File: src/rtl/miriscv_irq_pkg.sv
// Shared types and constants for the miriscv interrupt controller.
package miriscv_irq_pkg;

  typedef enum logic {
    IRQ_IDLE   = 1'b0,
    IRQ_ACTIVE = 1'b1
  } irq_state_e;

  localparam int unsigned MCAUSE_INT_BIT = 31;
  localparam int unsigned MCAUSE_W       = 32;
  localparam int unsigned IRQ_ID_W       = 5;
  localparam int unsigned IRQ_MAX_NUM    = 32;

  // Interrupt-flagged mcause value for a channel id.
  function automatic logic [MCAUSE_W-1:0] irq_mcause(input logic [IRQ_ID_W-1:0] id);
    logic [MCAUSE_W-1:0] cause;
    cause                 = '0;
    cause[MCAUSE_INT_BIT] = 1'b1;
    cause[IRQ_ID_W-1:0]   = id;
    return cause;
  endfunction

endpackage

File: src/rtl/miriscv_irq_arbiter.sv
// Combinational find-first over the eligible vector, fixed or rotating from ptr.
module miriscv_irq_arbiter
  import miriscv_irq_pkg::*;
#(
  parameter int unsigned NUM_IRQ = 32
) (
  input  logic [NUM_IRQ-1:0]  eligible_i,
  input  logic [IRQ_ID_W-1:0] ptr_i,
  input  logic                rr_mode_i,
  output logic                valid_c,
  output logic [IRQ_ID_W-1:0] id_c
);

  logic [NUM_IRQ-1:0] rot;
  int unsigned        sh;
  int unsigned        sum;

  always_comb begin
    valid_c = 1'b0;
    id_c    = '0;
    sum     = 0;
    sh      = NUM_IRQ - 32'(ptr_i);
    // Rotate so that bit 0 of rot corresponds to channel ptr.
    if (rr_mode_i) begin
      rot = (eligible_i >> ptr_i) | (eligible_i << sh);
    end else begin
      rot = eligible_i;
    end
    for (int unsigned i = 0; i < NUM_IRQ; i++) begin
      if (rot[i] && !valid_c) begin
        valid_c = 1'b1;
        sum     = i;
      end
    end
    if (rr_mode_i) begin
      sum = sum + 32'(ptr_i);
      if (sum >= NUM_IRQ) begin
        sum = sum - NUM_IRQ;
      end
    end
    id_c = IRQ_ID_W'(sum);
  end

endmodule

File: src/rtl/miriscv_irq_ctrl.sv
// Interrupt controller: edge/level pending capture, arbitration and a present/ack handshake.
module miriscv_irq_ctrl
  import miriscv_irq_pkg::*;
#(
  parameter int unsigned        NUM_IRQ   = 32,
  parameter int unsigned        PRIO_MODE = 0,
  parameter logic [NUM_IRQ-1:0] EDGE_MASK = '0
) (
  input  logic                clk_i,
  input  logic                rst_n_i,
  input  logic [NUM_IRQ-1:0]  irq_req_i,
  input  logic [NUM_IRQ-1:0]  irq_mie_i,
  input  logic                irq_ack_i,
  output logic                irq_o,
  output logic [MCAUSE_W-1:0] irq_mcause_o,
  output logic [NUM_IRQ-1:0]  irq_pending_o
);

  irq_state_e          state_q, state_d;
  logic [NUM_IRQ-1:0]  req_q, req_d;
  logic [NUM_IRQ-1:0]  pend_q, pend_d;
  logic [NUM_IRQ-1:0]  eligible_c;
  logic [NUM_IRQ-1:0]  clr_c;
  logic [IRQ_ID_W-1:0] ptr_q, ptr_d;
  logic [IRQ_ID_W-1:0] arb_id_c;
  logic [IRQ_ID_W-1:0] cur_id_c;
  logic                arb_valid_c;
  logic [MCAUSE_W-1:0] mcause_q, mcause_d;
  logic                irq_q, irq_d;

  assign cur_id_c   = mcause_q[IRQ_ID_W-1:0];
  assign eligible_c = pend_q & irq_mie_i;

  miriscv_irq_arbiter #(
    .NUM_IRQ (NUM_IRQ)
  ) u_arbiter (
    .eligible_i (eligible_c),
    .ptr_i      (ptr_q),
    .rr_mode_i  (PRIO_MODE == 32'd1),
    .valid_c    (arb_valid_c),
    .id_c       (arb_id_c)
  );

  // Pending capture; a new edge beats a same-cycle ack clear.
  always_comb begin
    req_d = irq_req_i;
    clr_c = '0;
    if (state_q == IRQ_ACTIVE && irq_ack_i) begin
      clr_c = NUM_IRQ'(1) << cur_id_c;
    end
    pend_d = (EDGE_MASK & ((pend_q & ~clr_c) | (irq_req_i & ~req_q)))
           | (~EDGE_MASK & req_q);
  end

  // Handshake FSM: present one interrupt and freeze it until acknowledged.
  always_comb begin
    state_d  = state_q;
    mcause_d = mcause_q;
    ptr_d    = ptr_q;
    case (state_q)
      IRQ_IDLE: begin
        if (arb_valid_c) begin
          state_d  = IRQ_ACTIVE;
          mcause_d = irq_mcause(arb_id_c);
        end
      end
      IRQ_ACTIVE: begin
        if (irq_ack_i) begin
          state_d = IRQ_IDLE;
          ptr_d   = (cur_id_c == IRQ_ID_W'(NUM_IRQ - 1)) ? '0 : cur_id_c + IRQ_ID_W'(1);
        end
      end
      default: state_d = IRQ_IDLE;
    endcase
    irq_d = (state_d == IRQ_ACTIVE);
  end

  always_ff @(posedge clk_i) begin
    if (!rst_n_i) begin
      state_q  <= IRQ_IDLE;
      req_q    <= '0;
      pend_q   <= '0;
      ptr_q    <= '0;
      mcause_q <= '0;
      irq_q    <= 1'b0;
    end else begin
      state_q  <= state_d;
      req_q    <= req_d;
      pend_q   <= pend_d;
      ptr_q    <= ptr_d;
      mcause_q <= mcause_d;
      irq_q    <= irq_d;
    end
  end

  assign irq_o         = irq_q;
  assign irq_mcause_o  = mcause_q;
  assign irq_pending_o = pend_q;

endmodule

File: config.mk
export PLATFORM = ihp-sg13g2
export DESIGN_NAME = miriscv_irq_ctrl
export DESIGN_NICKNAME = d
export VERILOG_FILES = /design/src/rtl/miriscv_irq_pkg.sv /design/src/rtl/miriscv_irq_arbiter.sv /design/src/rtl/miriscv_irq_ctrl.sv
export SDC_FILE = /design/constraint.sdc
export NUM_CORES = 1
export LEC_CHECK = 0
export ABC_CLOCK_PERIOD_IN_PS = 1600
export BUFFER_PORTS_ARGS = -buffer_cell sg13g2_buf_4
export CAP_MARGIN = 30
export CORE_ASPECT_RATIO = 0.7
export CORE_MARGIN = 24
export CORE_UTILIZATION = 49
export CTS_CLUSTER_SIZE = 8
export DETAILED_ROUTE_END_ITERATION = 6
export PLACE_DENSITY = 0.8
export SLEW_MARGIN = 10
export SYNTH_ARGS = -nofsm -noshare
export SYNTH_HDL_FRONTEND = slang
export SYNTH_SLANG_ARGS = --single-unit
File: constraint.sdc
create_clock -name clk_i -period 1.6 [get_ports clk_i]
set_clock_uncertainty 0.1 [all_clocks]
set_input_delay 0.24 -clock clk_i [delete_from_list [all_inputs] [get_ports clk_i]]
set_output_delay 0.24 -clock clk_i [all_outputs]
set_load 0.02 [all_outputs]
==> results of run 1 <==
-- logic make-up after synthesis --
group	Yosys count
other	2
DFF	71
buffers and inverters	38
AOI/OAI and AO/OA	44
and+or+nand+nor	129
-- power by group --
group          internal, uW  total (uW)  switching [uW]
registers              2510        2540            35.6
clock network           768        1230             461
logic                   240         450             210
total                  3510        4220             706
-- placed cells by master (no fill, tap or decap), types with 2 or more instances in the layout --
| master | count |
|---|---|
| a21oi_1 | 13 |
| inv_1 | 13 |
| and2_1 | 71 |
| nor4_1 | 2 |
| buf_4 | 106 |
| buf_1 | 14 |
| or2_1 | 2 |
| nand2b_1 | 7 |
| nand3_1 | 7 |
| dfrbpq_1 | 71 |
| a22oi_1 | 16 |
| dlygate4sd3_1 | 33 |
| o21ai_1 | 12 |
| tiehi | 71 |
| nand2_1 | 22 |
| buf_8 | 16 |
| nor2_1 | 5 |
| nor2b_1 | 4 |
| tielo | 26 |
| nand4_1 | 5 |
| a221oi_1 | 2 |
-- worst max path at each step --
stage                     slack [ps]               to
after floorplan                  330  irq_mcause_o[1]
after global placement           200  irq_mcause_o[1]
after detailed placement          70  irq_mcause_o[1]
after CTS                        160  irq_mcause_o[1]
after global routing              10  irq_mcause_o[1]
final                            120  irq_mcause_o[1]
-- layout make-up --
| type | instances | area, um^2 |
|---|---|---|
| clock inverter | 9 | 49.0 |
| timing repair buffer | 152 | 2160 |
| fill | 415 | 1970 |
| tie | 97 | 704 |
| multi-input combinational | 173 | 1600 |
| sequential | 71 | 3480 |
| inverter | 4 | 21.8 |
| clock buffer | 17 | 392 |
-- per-layer routing --
metal / vias to the layer above / GRT usage / part of all wire
Metal5: - / 0 / 0
Metal4: 0 / 0 / 0.015
Metal3: 39 / 0.105 / 0.40
Metal2: 998 / 0.192 / 0.59
Metal1: 1358 / - / -
-- sequential cells by signal, indices dropped and copies added (netlist names) --
signal and count:
irq_pending_o 32, irq_mcause_o 6, pend_d 32, irq_o 1
-- critical path: stages (launching register included) --
cell,delay (ps)
dfrbpq_1,200
a22oi_1,190
nand4_1,300
nor3_1,210
a21oi_2,170
o21ai_1,130
a21oi_1,50
-- metrics by stage --
| step | setup WS, ps | instance area (um^2) | total power, uW |
|---|---|---|---|
| global placement | 199 | 7430 | 2940 |
| global route | 14.4 | 8410 | 4370 |
| finish | 121 | 8410 | 4220 |
| floorplan | 328 | 6050 | 2750 |
| CTS | 155 | 8410 | 4240 |
| detailed placement | 66.8 | 7430 | 2950 |
==> impl_metrics.env, run 1 <==
export IMPL_hold_path_end="irq_o"
export IMPL_postCtsSetupBuffers=0
export IMPL_hp_class="in -> reg"
export IMPL_die_y_um=136
export IMPL_cts_buffers=17
export IMPL_peakVddDrop_mv=11.8
export IMPL_io_buffer_count=105
export IMPL_startpoint="irq_pending_o[17]"
export IMPL_synth_top_cell_area_share=0.649
export IMPL_routed_via_count=2395
export IMPL_hold_ws_ps=54.8
export IMPL_min_period_ps=1480
export IMPL_power_density_nw_per_um2=502
export IMPL_synth_compound_area_frac=0.0828
export IMPL_postCtsHoldBufs=33
export IMPL_taps=0
export IMPL_initial_core_util=0.517
export IMPL_synth_avg_cell_area_um2=18.9
export IMPL_clockBufferDepth=2
export IMPL_ant_nets=0
export IMPL_num_io_pins=132
export IMPL_utilization=0.810
export IMPL_final_cell_count_no_fill=523
export IMPL_tightestPinTransition_ps=272
export IMPL_dp_hpwl_um=9970
export IMPL_first_pass_iters=4
export IMPL_r2r_cells=6
export IMPL_metal4_wirelength_um=182
export IMPL_r2r_slack_ps=120
export IMPL_hold_path_startpoint="irq_ack_i"
export IMPL_synthesis_area_um2=5360
export IMPL_slew_violations=0
export IMPL_grt_max_degree=17
export IMPL_cts_sinks=71
export IMPL_core_um2=10400
export IMPL_synthDistinctLibCells=23
export IMPL_grt_antenna_before_repair=0
export IMPL_nets=583
export IMPL_yosys_area_share_simple=0.216
export IMPL_drt_total_wl_um=12500
export IMPL_drv_fanout=1
export IMPL_antennaDiodeCount=0
export IMPL_synth_commonest_cells="71 x and2_1, 71 x dfrbpq_1, 34 x buf_1"
export IMPL_finalSetupViolCount=0
export IMPL_drtIter0Drc=140
export IMPL_wl_per_cell_um=23.9
export IMPL_grt_overflow=0
export IMPL_cts_max_level=4
export IMPL_cts_resized=0
export IMPL_status="finished with violations"
export IMPL_critical_path_max_fanout=7
export IMPL_syn_inst=284
export IMPL_muxShareOfSynthArea=0
export IMPL_crit_type="reg -> reg"
export IMPL_synth_area_leader_cell="dfrbpq_1"
export IMPL_ys_seq_area_frac=0.649
export IMPL_fin_crit_sh=0.924
export IMPL_wl_metal2_um=7360
export IMPL_synthXorXnorAreaFrac=0
export IMPL_reg2reg_from="irq_pending_o[17]"
export IMPL_gp_congestion=0.552
export IMPL_min_path_cells=4
export IMPL_synth_comb_area_leader="simple AND/OR/NAND/NOR gates"
export IMPL_grt_pass1_vias=2552
export IMPL_insertion_delay_ps=330
export IMPL_ys_flop_type="dfrbpq_1"
export IMPL_cp_data_arrival_time_ps=1580
export IMPL_max_freq_ghz=0.676
export IMPL_grt_first_pass_wirelength_um=17900
export IMPL_maxCapViolCount=0
export IMPL_r2r_end="irq_mcause_o[1]"
export IMPL_synth_seq_cells=71
export IMPL_failed_checks="fanout limit"
export IMPL_wl_metal3_um=4940
export IMPL_start_kind="flip-flop"
export IMPL_clk_pin_slew_ps=30
export IMPL_slew_headroom=0.892
export IMPL_num_rows=22
export IMPL_setup_tns_ps=0
export IMPL_cp_end_kind="flip-flop"
export IMPL_synth_warnings=1
export IMPL_drive_gt1_frac=0.239
export IMPL_leakage_uw=0.195
export IMPL_rsz0062_at_grt="false"
export IMPL_worst_ep_required_time_ps=1700
export IMPL_track_usage=0.0713
export IMPL_clockRootBuffer="buf_4"
export IMPL_place_inst=464
export IMPL_vias_per_cell=4.58
export IMPL_area_growth_pct=56.8
export IMPL_die_area_um2=23500
export IMPL_finalHoldViolCount=0
export IMPL_yosys_top_cells_area="dfrbpq_1 65%, and2_1 12%, buf_1 4.6%"
export IMPL_die_w_um=173
export IMPL_drcViolationCount=0
export IMPL_cts_tree="done"
Power figures use the tool's default switching activity.
==> run 2: changes to the inputs <==
CORE_UTILIZATION = 37   (was 49)
PLACE_DENSITY = 0.62   (was 0.8)
==> run 2 against run 1 <==
The flow still finishes with violations (fanout limit). Wire length shrank 1.7%. Sequential power about the same. Hold slack got worse by 29 ps. Cell count fell by 0.38%. Clock-buffer cell count stayed put.
==> impl_metrics.env, run 2 (same netlist as run 1, synthesis figures left out) <==
export IMPL_status="finished with violations"
export IMPL_failed_checks="fanout limit"
export IMPL_r2r_cells=6
export IMPL_leakage_uw=0.381
export IMPL_gp_congestion=0.537
export IMPL_r2r_slack_ps=200
export IMPL_num_io_pins=132
export IMPL_die_w_um=192
export IMPL_drcViolationCount=0
export IMPL_reg2reg_from="irq_pending_o[17]"
export IMPL_cp_end_kind="flip-flop"
export IMPL_r2r_end="irq_mcause_o[1]"
export IMPL_die_y_um=149
export IMPL_ant_nets=0
export IMPL_peakVddDrop_mv=6.77
export IMPL_power_density_nw_per_um2=583
export IMPL_grt_antenna_before_repair=0
export IMPL_fin_ws_ps=204
export IMPL_finalSetupViolCount=0
export IMPL_grt_max_degree=17
export IMPL_tightestPinTransition_ps=251
export IMPL_setup_tns_ps=0
export IMPL_min_period_ps=1400
export IMPL_maxCapViolCount=0
export IMPL_mostFrequentLayoutCells="105 x buf_4, 71 x and2_1, 71 x dfrbpq_1, 71 x tiehi, 32 x dlygate4sd3_1"
export IMPL_slew_headroom=0.900
export IMPL_hp_class="in -> reg"
export IMPL_routed_via_count=2314
export IMPL_grt_first_pass_wirelength_um=18300
export IMPL_drive_gt1_frac=0.240
export IMPL_dp_hpwl_um=10100
export IMPL_start_kind="flip-flop"
export IMPL_layout_commonest_cell="buf_4"
export IMPL_drv_fanout=1
export IMPL_first_pass_iters=4
export IMPL_track_usage=0.0596
export IMPL_insertion_delay_ps=290
export IMPL_cts_tree="done"
export IMPL_drtIter0Drc=85
export IMPL_max_freq_ghz=0.716
export IMPL_hold_path_startpoint="rst_n_i"
export IMPL_hold_path_end="pend_d[14]"
export IMPL_vias_per_cell=4.44
export IMPL_area_growth_pct=63.1
export IMPL_finalHoldViolCount=0
export IMPL_fin_crit_sh=0.872
export IMPL_cts_max_level=4
export IMPL_num_rows=25
export IMPL_drt_total_wl_um=12300
export IMPL_grt_pass1_vias=2581
export IMPL_cts_buffers=17
export IMPL_io_buffer_count=105
export IMPL_nets=581
export IMPL_grt_overflow=0
export IMPL_min_path_cells=2
export IMPL_rsz0062_at_grt="false"
export IMPL_slew_violations=0
export IMPL_wl_per_cell_um=23.5
export IMPL_taps=0
export IMPL_cts_resized=0
export IMPL_clockBufferDepth=2
export IMPL_antennaDiodeCount=0
export IMPL_cts_sinks=71
export IMPL_initial_core_util=0.395
export IMPL_core_um2=13600
export IMPL_critical_path_max_fanout=7
export IMPL_clk_pin_slew_ps=30
export IMPL_clockRootBuffer="buf_8"
export IMPL_pre_cts_ws_ps=101
export IMPL_die_area_um2=28500
export IMPL_worst_ep_required_time_ps=1670
export IMPL_crit_type="reg -> reg"
export IMPL_cp_data_arrival_time_ps=1470
==> run 2: metrics by stage <==
step / power (uW) / instance area, um^2 / hold WS, ps / utilization / std cells
2_1_floorplan: 2750 / 6050 / 144 / - / 379
3_3_place_gp: 2950 / 7420 / 151 / 0.547 / 463
3_5_place_dp: 2950 / 7420 / 151 / 0.547 / 463
4_1_cts: 5140 / 8710 / 0.146 / 0.642 / 519
5_1_grt: 5270 / 8750 / 22.0 / 0.645 / 521
6_report: 5100 / 8750 / 25.4 / 0.645 / 521
==> run 2: worst max-delay path by stage <==
stage	startpoint	end	slack (ps)	depth (start not counted)
final	irq_pending_o[17]	irq_mcause_o[1]	200	6
after global routing	irq_pending_o[17]	irq_mcause_o[1]	120	6
after CTS	irq_pending_o[17]	irq_mcause_o[1]	200	6
after detailed placement	irq_mie_i[16]	irq_mcause_o[1]	100	7
after global placement	irq_mie_i[16]	irq_mcause_o[0]	190	7
after floorplan	irq_mie_i[8]	irq_mcause_o[1]	330	6
==> run 2: where the power goes <==
group	switching [uW]	internal, uW
sequential	34.0	2510
combinational	205	238
clock	600	1510
==> run 2: routing by layer <==
metal	share of wire	routed length, um	track usage
Metal5	0	0	0
Metal4	0.0033	41	0.000158
Metal3	0.44	5390	0.0993
Metal2	0.56	6840	0.144
==> run 2: critical path: stages, from the launching register on <==
cell and delay (ps):
dfrbpq_1 190, a22oi_1 170, nand4_1 280, nor3_1 190, a21oi_2 160, o21ai_1 130
a21oi_1 50
==> run 2: what timing repair did <==
action / CTS / global route
endpoints found under the hold margin: 30 / 2
hold buffers: 30 / 2
setup endpoints to repair: 0 / 0
setup buffers: 0 / 0
==> run 2: layout make-up <==
cell class | instances | area [um^2]
fillers | 665 | 4820
flip-flops and latches | 71 | 3480
repair buffers | 150 | 2140
multi-input cells | 173 | 1600
clock buffers | 17 | 749
tie cells | 97 | 704
clock inverters | 9 | 49.0
inverters | 4 | 21.8
